File: config.mk
export PLATFORM = ihp-sg13g2
export DESIGN_NAME = sensor_byte_streamer
export DESIGN_NICKNAME = d
export VERILOG_FILES = /design/src/rtl/sensor_byte_streamer.sv
export SDC_FILE = /design/constraint.sdc
export NUM_CORES = 1
export LEC_CHECK = 0
export ABC_AREA = 1
export BUFFER_PORTS_ARGS = -buffer_cell sg13g2_buf_2
export CORE_MARGIN = 18
export CORE_UTILIZATION = 50
export DETAILED_ROUTE_END_ITERATION = 6
export PLACE_DENSITY = 0.7
export SYNTH_ARGS = -nofsm -noshare
export SYNTH_HDL_FRONTEND = slang
export SYNTH_SLANG_ARGS = --single-unit
File: constraint.sdc
create_clock -name clk -period 3.1 [get_ports clk]
set_input_delay 0.155 -clock clk [delete_from_list [all_inputs] [get_ports clk]]
set_output_delay 0.155 -clock clk [all_outputs]
set_load 0.02 [all_outputs]
File: src/rtl/sensor_byte_streamer.sv
// sensor_byte_streamer
//   Buffers full-width sensor samples in a small circular FIFO and serializes
//   each one into bytes (LSB first), one byte per cycle, for the isolation-tree
//   anomaly detector. The sensor cannot stall, so a sample that arrives while
//   the FIFO is full is dropped and latched into a sticky overflow flag.
//
// Ports
//   clk            rising-edge clock
//   reset          asynchronous, active-low reset
//   s_data         sensor sample (SAMPLE_W bits)
//   s_valid        sample strobe, at most one sample per cycle
//   s_ready        FIFO not full (informational, the sensor does not wait)
//   out_en         downstream pacing enable; low pauses byte emission
//   data_out       serialized byte
//   data_valid     one-cycle qualifier for data_out
//   level          samples held in the FIFO (not counting the one being shifted)
//   overflow       sticky drop flag
//   clear_overflow synchronous clear of overflow (a same-cycle drop wins)
module sensor_byte_streamer #(
  parameter  int SAMPLE_W = 16,
  parameter  int DEPTH    = 8,
  localparam int ADDR_W   = $clog2(DEPTH)
) (
  input  logic                clk,
  input  logic                reset,
  input  logic [SAMPLE_W-1:0] s_data,
  input  logic                s_valid,
  output logic                s_ready,
  input  logic                out_en,
  output logic [7:0]          data_out,
  output logic                data_valid,
  output logic [ADDR_W:0]     level,
  output logic                overflow,
  input  logic                clear_overflow
);

  localparam int NB    = SAMPLE_W / 8;
  localparam int CNT_W = (NB > 1) ? $clog2(NB) : 1;

  localparam logic [ADDR_W:0]  FULL_LVL  = (ADDR_W + 1)'(DEPTH);
  localparam logic [CNT_W-1:0] LAST_BYTE = CNT_W'(NB - 1);

  localparam logic [0:0] IDLE  = 1'b0;
  localparam logic [0:0] SHIFT = 1'b1;

  logic [SAMPLE_W-1:0] mem [DEPTH];
  logic [ADDR_W-1:0]   wr_ptr;
  logic [ADDR_W-1:0]   rd_ptr;
  logic [SAMPLE_W-1:0] shreg_p0;
  logic [CNT_W-1:0]    byte_cnt;
  logic [0:0]          state;

  logic push;
  logic drop;
  logic pop;
  logic emit;
  logic last_byte;

  // s_ready comes from the registered level, so a slot freed by a pop this
  // cycle is never reused by a push in the same cycle.
  assign s_ready   = (level != FULL_LVL);
  assign push      = s_valid && s_ready;
  assign drop      = s_valid && !s_ready;
  assign emit      = (state == SHIFT) && out_en;
  assign last_byte = (byte_cnt == LAST_BYTE);
  // A pop is the serializer loading: from IDLE, or chained onto the last byte
  // of the current sample so consecutive samples leave no bubble.
  assign pop       = out_en && (level != '0) && ((state == IDLE) || last_byte);

  // ---- stage: FIFO storage (data only, no reset) ----
  always_ff @(posedge clk) begin
    if (push) begin
      mem[wr_ptr] <= s_data;
    end
  end

  // ---- stage: FIFO control ----
  always_ff @(posedge clk or negedge reset) begin
    if (!reset) begin
      wr_ptr   <= '0;
      rd_ptr   <= '0;
      level    <= '0;
      overflow <= 1'b0;
    end else begin
      if (push) begin
        wr_ptr <= wr_ptr + ADDR_W'(1);
      end
      if (pop) begin
        rd_ptr <= rd_ptr + ADDR_W'(1);
      end
      unique case ({push, pop})
        2'b10:   level <= level + (ADDR_W + 1)'(1);
        2'b01:   level <= level - (ADDR_W + 1)'(1);
        default: level <= level;
      endcase
      if (drop) begin
        overflow <= 1'b1;
      end else if (clear_overflow) begin
        overflow <= 1'b0;
      end
    end
  end

  // ---- stage: serializer (shift register -> byte output) ----
  always_ff @(posedge clk or negedge reset) begin
    if (!reset) begin
      state      <= IDLE;
      shreg_p0   <= '0;
      byte_cnt   <= '0;
      data_out   <= 8'h00;
      data_valid <= 1'b0;
    end else begin
      data_valid <= emit;
      if (emit) begin
        data_out <= shreg_p0[7:0];
      end
      unique case (state)
        IDLE: begin
          if (pop) begin
            shreg_p0 <= mem[rd_ptr];
            byte_cnt <= '0;
            state    <= SHIFT;
          end
        end
        SHIFT: begin
          if (out_en) begin
            if (last_byte) begin
              if (pop) begin
                shreg_p0 <= mem[rd_ptr];
                byte_cnt <= '0;
              end else begin
                shreg_p0 <= shreg_p0 >> 8;
                byte_cnt <= '0;
                state    <= IDLE;
              end
            end else begin
              shreg_p0 <= shreg_p0 >> 8;
              byte_cnt <= byte_cnt + CNT_W'(1);
            end
          end
        end
        default: state <= IDLE;
      endcase
    end
  end

endmodule
## Yosys cells after proc, flatten, opt, wreduce, memory -nomap -nowiden

Memory sizes are Yosys's and may differ from the RTL's.
Index checks and enable logic that the tools add are counted.

| operators by class | value |
|---|---|
| add/subtract/negate cells | 5 |
| eq/ne operators | 5 |
| multiplexer cells | 18 |
| bitwise logic cells | 1 |
| reductions and logical operators | 11 |

Operator list:

| operator | number |
|---|---|
| 16-bit 2-to-1 mux | 4 |
| 16-bit one-hot mux with 2 select lines | 1 |
| 1-bit 2-to-1 mux | 10 |
| 4-bit one-hot mux with 2 select lines | 1 |
| 3-bit by 1-bit adder with 3-bit output (second input constant) | 2 |
| 1-bit logical AND | 5 |
| 4-bit by 1-bit adder with 4-bit output (second input constant) | 1 |
| 2-bit inequality test (second input constant) | 2 |
| 4-bit inequality test (second input constant) | 1 |
| 1-bit one-hot mux with 2 select lines | 2 |
| 2-bit nonzero test | 2 |
| 4-bit nonzero test | 1 |
| 4-bit by 1-bit subtractor with 4-bit output (second input constant) | 1 |
| 2-bit by 1-bit == test with 1-bit output (second input constant) | 1 |
| 2-bit == test (second input constant) | 1 |
| 2-bit AND reduction | 1 |
| 1-bit adder (second input constant) | 1 |
| 1-bit logical NOT | 1 |
| 1-bit logical OR | 1 |
| 1-bit inverter | 1 |

| storage, ports and cells | value |
|---|---|
| flip-flop bits (word level) | 38 |
| memory bits (writable) | 128 |
| input port bits | 21 |
| output and inout bits | 15 |
| logic and storage cells | 50 |
| memories | 1 |

Memories:

| name | depth | bits a word | read ports | clocked after memory_dff | write ports | line | text |
|---|---|---|---|---|---|---|---|
| mem | 8 | 16 | 1 | 0 | 1 | 46 | `logic [SAMPLE_W-1:0] mem [DEPTH];` |

## Depth between registers and ports, before layout

Gate-level depths: netlist of the first run.

| depth | value |
|---|---|
| depth in word-level cells | 7 |
| mapped depth | 10 |
| gate-level depth less buffers | 9 |

## Worst setup path after synthesis of the first run

No wires, ideal clock.

| path | value |
|---|---|
| kind | flip-flop to flip-flop |
| start point | register level[0] |
| end point | memory mem[3][8] |
| data arrival time | 1.160 ns |
| setup slack | 1.820 ns |
| cell stages (with the launch flop) | 10 |
| period minus slack after synthesis | 1.280 ns |
| path through | dfrbpq_1 > nor2_2 > nand3_1 > nand2_2 > inv_4 > nand2_2 > nor3_2 > buf_8 > nor2_2 > a21oi_2 |

| on the way | value |
|---|---|
| longest elaborated chain between the ends | 4 |

RTL lines:

| element | line | text |
|---|---|---|
| start, declared | 32 | `output logic [ADDR_W:0] level,` |
| start signal, assigned | 92 | `2'b10: level <= level + (ADDR_W + 1)'(1);` |
| start signal, assigned | 93 | `2'b01: level <= level - (ADDR_W + 1)'(1);` |
| start signal, assigned | 94 | `default: level <= level;` |
| 4-bit inequality test | 61 | `assign s_ready = (level != FULL_LVL);` |
| net s_ready | 28 | `output logic s_ready,` |
| 1-bit logical AND | 62 | `assign push = s_valid && s_ready;` |
| 1-bit 2-to-1 mux | 72 | `if (push) begin` |
| 1-bit 2-to-1 mux (implied by the code) | 73 | `mem[wr_ptr] <= s_data;` |
| end, declared | 46 |  |

The timed path passes the listed nets, and every way through them passes these cells.

## Worst setup path in the final report of the first run

| path | value |
|---|---|
| start point | register level[0] |
| end point | memory mem[7][10] |

| on the way | value |
|---|---|
| longest elaborated chain between the ends | 4 |

RTL lines:

| element | line |
|---|---|
| 4-bit inequality test | 61 |
| 1-bit logical AND | 62 |
| 1-bit 2-to-1 mux | 72 |
| 1-bit 2-to-1 mux (implied by the code) | 73 |

Every way passes these cells.

==> results of run 1 <==
[metal layers]
layer	GRT usage (%)	wire [um]	part of all wire, %	vias to the layer above
Metal1	-	-	-	3240
Metal2	21.7	13900	54	2682
Metal3	13.2	11200	43	91
Metal4	0	731	2.8	2
Metal5	0	20	0.078	-
[tightest hold or removal path: stages (launching register included)]
cell and delay [ps]:
dfrbpq_1 180, nand2_1 40, o21ai_1 40
[registers in the layout (all words and copies together) (netlist names), 3 cells and up]
signal	cells
level	4
rd_ptr	3
data_out	8
shreg_p0	16
wr_ptr	3
mem	128
[worst max path at each step]
| stage | end | cells past startpoint |
|---|---|---|
| after floorplan | mem[3][8] | 9 |
| after global placement | shreg_p0[10] | 10 |
| after detailed placement | mem[2][7] | 11 |
| after CTS | mem[3][4] | 10 |
| after global routing | shreg_p0[10] | 10 |
| final | mem[7][10] | 12 |
[cells by family (layout without fill, tap and decap cells)]
group                  count (synthesis)  in the layout  synth area share [%]
AO/OA/AOI/OAI                        256            256                  17.7
AND/OR/NAND/NOR                      251            251                  15.1
flip-flops                           166            166                  56.9
buffers and inverters                130            262                  8.46
XOR/XNOR                               9              9                 0.914
multiplexers                           7              7                 0.888
other                                  1            128                0.0508
[through the flow]
| step | cells | area [um^2] | hold slack, ps |
|---|---|---|---|
| 6_report | 1079 | 17200 | 288 |
| 5_1_grt | 1079 | 17200 | 284 |
| 4_1_cts | 1078 | 17200 | 2.95 |
| 3_5_place_dp | 1003 | 15300 | 282 |
| 3_3_place_gp | 1003 | 15300 | 280 |
| 2_1_floorplan | 947 | 15200 | 248 |
[power groups by stage]
stage               Combinational (uW)  Clock, uW  Sequential (uW)
floorplan                         1570          0             4560
global placement                  2000          0             4640
detailed placement                2050          0             4660
CTS                               2090       2250             4640
global route                      2360       2360             4700
finish                            2080       2240             4630
[layout by cell type (no fill, tap or decap), drive strengths merged]
master,n
a21oi,136
a22oi,15
and2,2
buf,156
dfrbpq,166
dlygate4sd3,21
inv,85
mux2,7
nand2,108
nand2b,3
nand3,44
nor2,85
nor2b,1
nor3,8
o21ai,105
tiehi,128
xnor2,8
xor2,1
[cell type report]
| cell class | count | area, um^2 |
|---|---|---|
| clock buffers | 49 | 1500 |
| flip-flops and latches | 166 | 8130 |
| repair buffers | 128 | 1190 |
| fillers | 1453 | 10800 |
| clock inverters | 6 | 32.7 |
| tie cells | 128 | 929 |
| inverters | 79 | 439 |
| multi-input cells | 523 | 4950 |
[repair_timing]
item	CTS	global route
hold endpoints to repair	37	1
setup buffers	0	0
hold buffers	20	1
==> results.py, run 1 <==
metrics = {
    "floorplanning": {
        "initial_core_util_pct": 51.0,
        "die_x_um": 205,
        "rows": 44,
        "coreArea_um2": 28000,
        "taps": 0,
        "fp.dieArea_um2": 42100,
        "die_y_um": 205,
        "io_pins": 36,
    },
    "power": {
        "max-vdd-ir-drop_mv": 6.39,
        "internal-power_uw": 6590,
        "powerDensity_nw_per_um2": 521,
        "p_total_uw": 8950,
        "leakage_uw": 0.782,
        "p_seq_share_pct": 51.8,
        "p_sw_uw": 2350,
        "clkPwrFrac_pct": 25.0,
        "combinationalPowerShare_pct": 23.2,
        "switching_share_pct": 26.3,
    },
    "placement": {
        "numPortBuffers": 35,
        "dp_worst_setup_slack_ps": 1390,
        "place.gp.congestion": 0.473,
        "hpwlAfterDp_mm": 19.5,
    },
    "final_layout": {
        "num-nets-final": 1096,
        "area_growth_pct": 20.1,
        "num_antenna_cells": 0,
        "drive_above_1_share_pct": 16.5,
        "final_util_pct": 61.3,
    },
    "detailed_routing": {
        "wl_per_cell_um": 23.9,
        "drc": 0,
        "dr.pass1.iters": 4,
        "drt-total-wl_mm": 25.8,
        "drtIter0Drc": 305,
        "final_antenna_net_count": 0,
        "vias": 6015,
        "vias_per_cell": 5.57,
    },
    "synthesis": {
        "synth_cells": 820,
        "seq_area_frac_synth_pct": 56.9,
        "synth.most_common_cell": "dfrbpq_1",
        "synth_area_um2": 14300,
        "yosysWarnings": 1,
        "synth.top_cell.area_share_pct": 56.9,
        "synth_top_area_cell": "dfrbpq_1",
        "synth_ff_type": "dfrbpq_1",
        "synth_cell_types": 27,
        "synth_commonest_cells": "166 x dfrbpq_1, 105 x o21ai_1, 102 x a21oi_1",
        "synthTopCellsByArea": "dfrbpq_1 57%, o21ai_1 6.7%, a21oi_1 6.5%",
        "synth-seq-cells": 166,
        "synth_area_per_cell_um2": 17.4,
    },
    "timing": {
        "fin_crit_sh_pct": 56.3,
        "slew_viol_final": 0,
        "tns_ps": 0,
        "setup_viol_count_final": 0,
        "drv_fanout": 1,
        "final.setup_skew_ps": 16.6,
        "finalHoldViolations": 0,
        "worst_slew_pin_slew_ps": 361,
        "min_period_ps": 1750,
        "slew_headroom_pct": 85.6,
        "setup_ws_ps": 1350,
        "rsz0062_at_grt": "no",
        "max_freq_mhz": 573,
    },
    "global_route": {
        "grt_first_pass_wirelength_mm": 41.1,
        "grt_pass1_vias": 6290,
        "grt_max_degree": 17,
        "antenna_found_initial": 0,
        "grt_usage_pct": 8.51,
        "grt_overflow": 0,
    },
    "clock_network": {
        "cts_sinks": 166,
        "cts_root_buffer": "buf_8",
        "htree_levels": 5,
        "clkTransAtPathRegs_ps": 30,
        "cts_buffer_depth": 3,
        "cts_buffers": 49,
        "insertion_delay_ps": 380,
        "cts_resized": 0,
        "cts_tree": "done",
    },
    "setup_path": {
        "r2r-end": "mem[7][10]",
        "critPathKind": "flip-flop to flip-flop",
        "critPathLaunchType": "flip-flop",
        "r2r-start": "level[0]",
        "end_kind": "flip-flop",
        "critPathLaunch": "level[0]",
        "crit_chain": "nor2_2, nand3_1, nand2_2, inv_4, nand2_2, nor2_2, nand2_2, buf_1, buf_1, buf_1, nand2_1, o21ai_1",
        "crit_family": "simple AND/OR/NAND/NOR gates",
        "worstPathArrival_ps": 1980,
        "ff2ff_path_depth": 12,
        "crit_fanout": 8,
        "slowest_delay_ps": 210,
        "path_buf_inv": 4,
        "cp.required_ps": 3330,
        "cpMaxStageDelayCell": "dfrbpq_1",
        "rrSetupSlack_ps": 1350,
    },
    "hold_path": {
        "hold_path_end": "mem[7][13]",
        "hold_class": "flip-flop to flip-flop",
        "min_delay_path_depth": 2,
        "hold_start": "mem[7][13]",
    },
    "outcome": {
        "status": "finished with violations",
        "violations": "max-fanout violations",
    },
    "run": {
        "cap_violations": 0,
    },
}
No activity file was read; power rests on OpenSTA's default activity.
==> run 2, diff against run 1 <==
Clock period 3.1 ns to 1.7 ns, I/O delays scaled along.
==> run 2 against run 1 <==
Net effect:
- core utilization up 0.61 points
- via count shrank 0.80%
- the flow still finishes with violations (max-fanout violations)
- cell count grew 0.74%
==> results.py, run 2 (same netlist as run 1, synthesis figures left out) <==
metrics = {
    "final_layout": {
        "multiInputGateArea_um2": 4950,
        "num-nets-final": 1104,
        "mostFrequentLayoutCells": "166 x dfrbpq_1, 128 x tiehi, 105 x o21ai_1",
        "top_register": "mem",
        "drive_above_1_share_pct": 17.8,
        "stdcell_area_um2": 17300,
        "num_antenna_cells": 0,
        "area_growth_pct": 21.3,
        "final.fill_count": 1424,
        "final_common_cell": "dfrbpq_1",
        "largest_register_ffs": 128,
        "final_cells": 1087,
        "register_area_um2": 8130,
        "top_regs": "mem (128), shreg_p0 (16), data_out (8)",
    },
    "outcome": {
        "violations": "max-fanout violations",
        "status": "finished with violations",
    },
    "timing": {
        "drv_fanout": 1,
        "tns_ps": 0,
        "final.setup_skew_ps": 19.2,
        "finalHoldViolations": 0,
        "min_period_ps": 1470,
        "setup_viol_count_final": 0,
        "slew_headroom_pct": 85.8,
        "holdWs_ps": 256,
        "slew_viol_final": 0,
        "fin_crit_sh_pct": 86.2,
        "max_freq_mhz": 682,
        "worst_slew_pin_slew_ps": 357,
        "rsz0062_at_grt": "no",
    },
    "hold_path": {
        "hold_path_end": "mem[1][6]",
        "min_delay_path_depth": 4,
        "hold_start": "s_data[6]",
        "hold_class": "input port to flip-flop",
    },
    "placement": {
        "dp_cells": 1011,
        "place.gp.congestion": 0.475,
        "numPortBuffers": 35,
        "hpwlAfterDp_mm": 18.5,
        "post_dp_cell_area_um2": 15500,
    },
    "setup_path": {
        "cp.required_ps": 1960,
        "r2r-start": "level[0]",
        "crit_fanout": 8,
        "crit_family": "simple AND/OR/NAND/NOR gates",
        "r2r-end": "mem[3][1]",
        "worstPathArrival_ps": 1720,
        "rrSetupSlack_ps": 230,
        "ff2ff_path_depth": 9,
        "critPathLaunchType": "flip-flop",
        "cpMaxStageDelayCell": "buf_1",
        "path_buf_inv": 2,
        "slowest_delay_ps": 290,
        "end_kind": "flip-flop",
        "crit_chain": "nor2_2, nand3_1, nand2_2, inv_4, nand2_2, nor3_2, buf_1, nor2_2, a21oi_2",
        "critPathKind": "flip-flop to flip-flop",
    },
    "detailed_routing": {
        "wl_metal3_mm": 11.1,
        "vias_per_cell": 5.49,
        "wl_per_cell_um": 23.2,
        "wl_metal4_um": 561,
        "wl_metal2_mm": 13.6,
        "drtIter0Drc": 234,
        "final_antenna_net_count": 0,
        "dr.pass1.iters": 4,
        "drc": 0,
        "drt-total-wl_mm": 25.2,
        "vias": 5967,
    },
    "floorplanning": {
        "die_y_um": 205,
        "taps": 0,
        "io_pins": 36,
        "coreArea_um2": 28000,
        "rows": 44,
        "die_x_um": 205,
        "initial_core_util_pct": 51.0,
        "fp.dieArea_um2": 42100,
    },
    "global_route": {
        "grt_max_degree": 17,
        "grt_pass1_vias": 6288,
        "antenna_found_initial": 0,
        "grt_usage_pct": 8.33,
        "grt_overflow": 0,
        "grt_first_pass_wirelength_mm": 40.2,
    },
    "clock_network": {
        "cts_buffers": 49,
        "cts_buffer_depth": 3,
        "cts_root_buffer": "buf_8",
        "htree_levels": 5,
        "cts_tree": "done",
        "cts_resized": 0,
        "insertion_delay_ps": 390,
        "cts_sinks": 166,
        "clkTransAtPathRegs_ps": 30,
        "postCtsSetupBuffers": 0,
    },
    "run": {
        "cap_violations": 0,
    },
    "power": {
        "powerDensity_nw_per_um2": 944,
        "max-vdd-ir-drop_mv": 9.53,
        "leakage_uw": 0.785,
        "p_total_uw": 16400,
    },
}
[run 2: cell types whose count changed in the layout (fill, tap and decap cells not counted), sizes merged]
cell / delta
buf: +8
[run 2: area by class of cell]
class	count	area share [%]
Sequential cell	166	46.9
Multi-Input combinational cell	523	28.5
Clock buffer	49	8.67
Timing Repair Buffer	136	7.84
Tie cell	128	5.36
Inverter	79	2.53
Clock inverter	6	0.188
[run 2: metrics by stage]
stage | util, % | worst slack (ps)
after floorplan | - | 420
after global placement | 55.2 | 285
after detailed placement | 55.2 | 228
after CTS | 61.9 | 202
after global routing | 61.9 | 64.1
final | 61.9 | 234
[run 2: timing repair]
item	in CTS	in global routing
setup endpoints to repair	0	0
hold buffers	21	0
endpoints found under the hold margin	46	0
[run 2: worst max path at each step]
stage               cells after the start         to  slack, ps  startpoint
global placement                        9  mem[4][3]        290    level[0]
global route                            9  mem[4][0]         60    level[0]
floorplan                               9  mem[3][8]        420    level[0]
CTS                                     9  mem[4][3]        200    level[0]
finish                                  9  mem[3][1]        230    level[0]
detailed placement                      9  mem[4][7]        230    level[0]
[run 2: worst reg2reg max path: cells and delay by family, from the launching register on]
| kind | cells | stage delay, ps |
|---|---|---|
| AO/OA/AOI/OAI | 1 | 60 |
| flip-flops | 1 | 220 |
| buffers and inverters | 2 | 340 |
| AND/OR/NAND/NOR | 6 | 720 |
[run 2: report_power, final]
group          internal (uW)  switching, uW
clock network           2800           1260
logic                   1520           2360
registers               7810            636
total                  12100           4250
[run 2: layer usage]
metal	vias up	GRT usage (%)	part of all wire [%]
Metal1	3250	-	-
Metal2	2623	20.6	54
Metal3	94	13.4	44
Metal4	0	0.180	2.2
Metal5	-	0	0
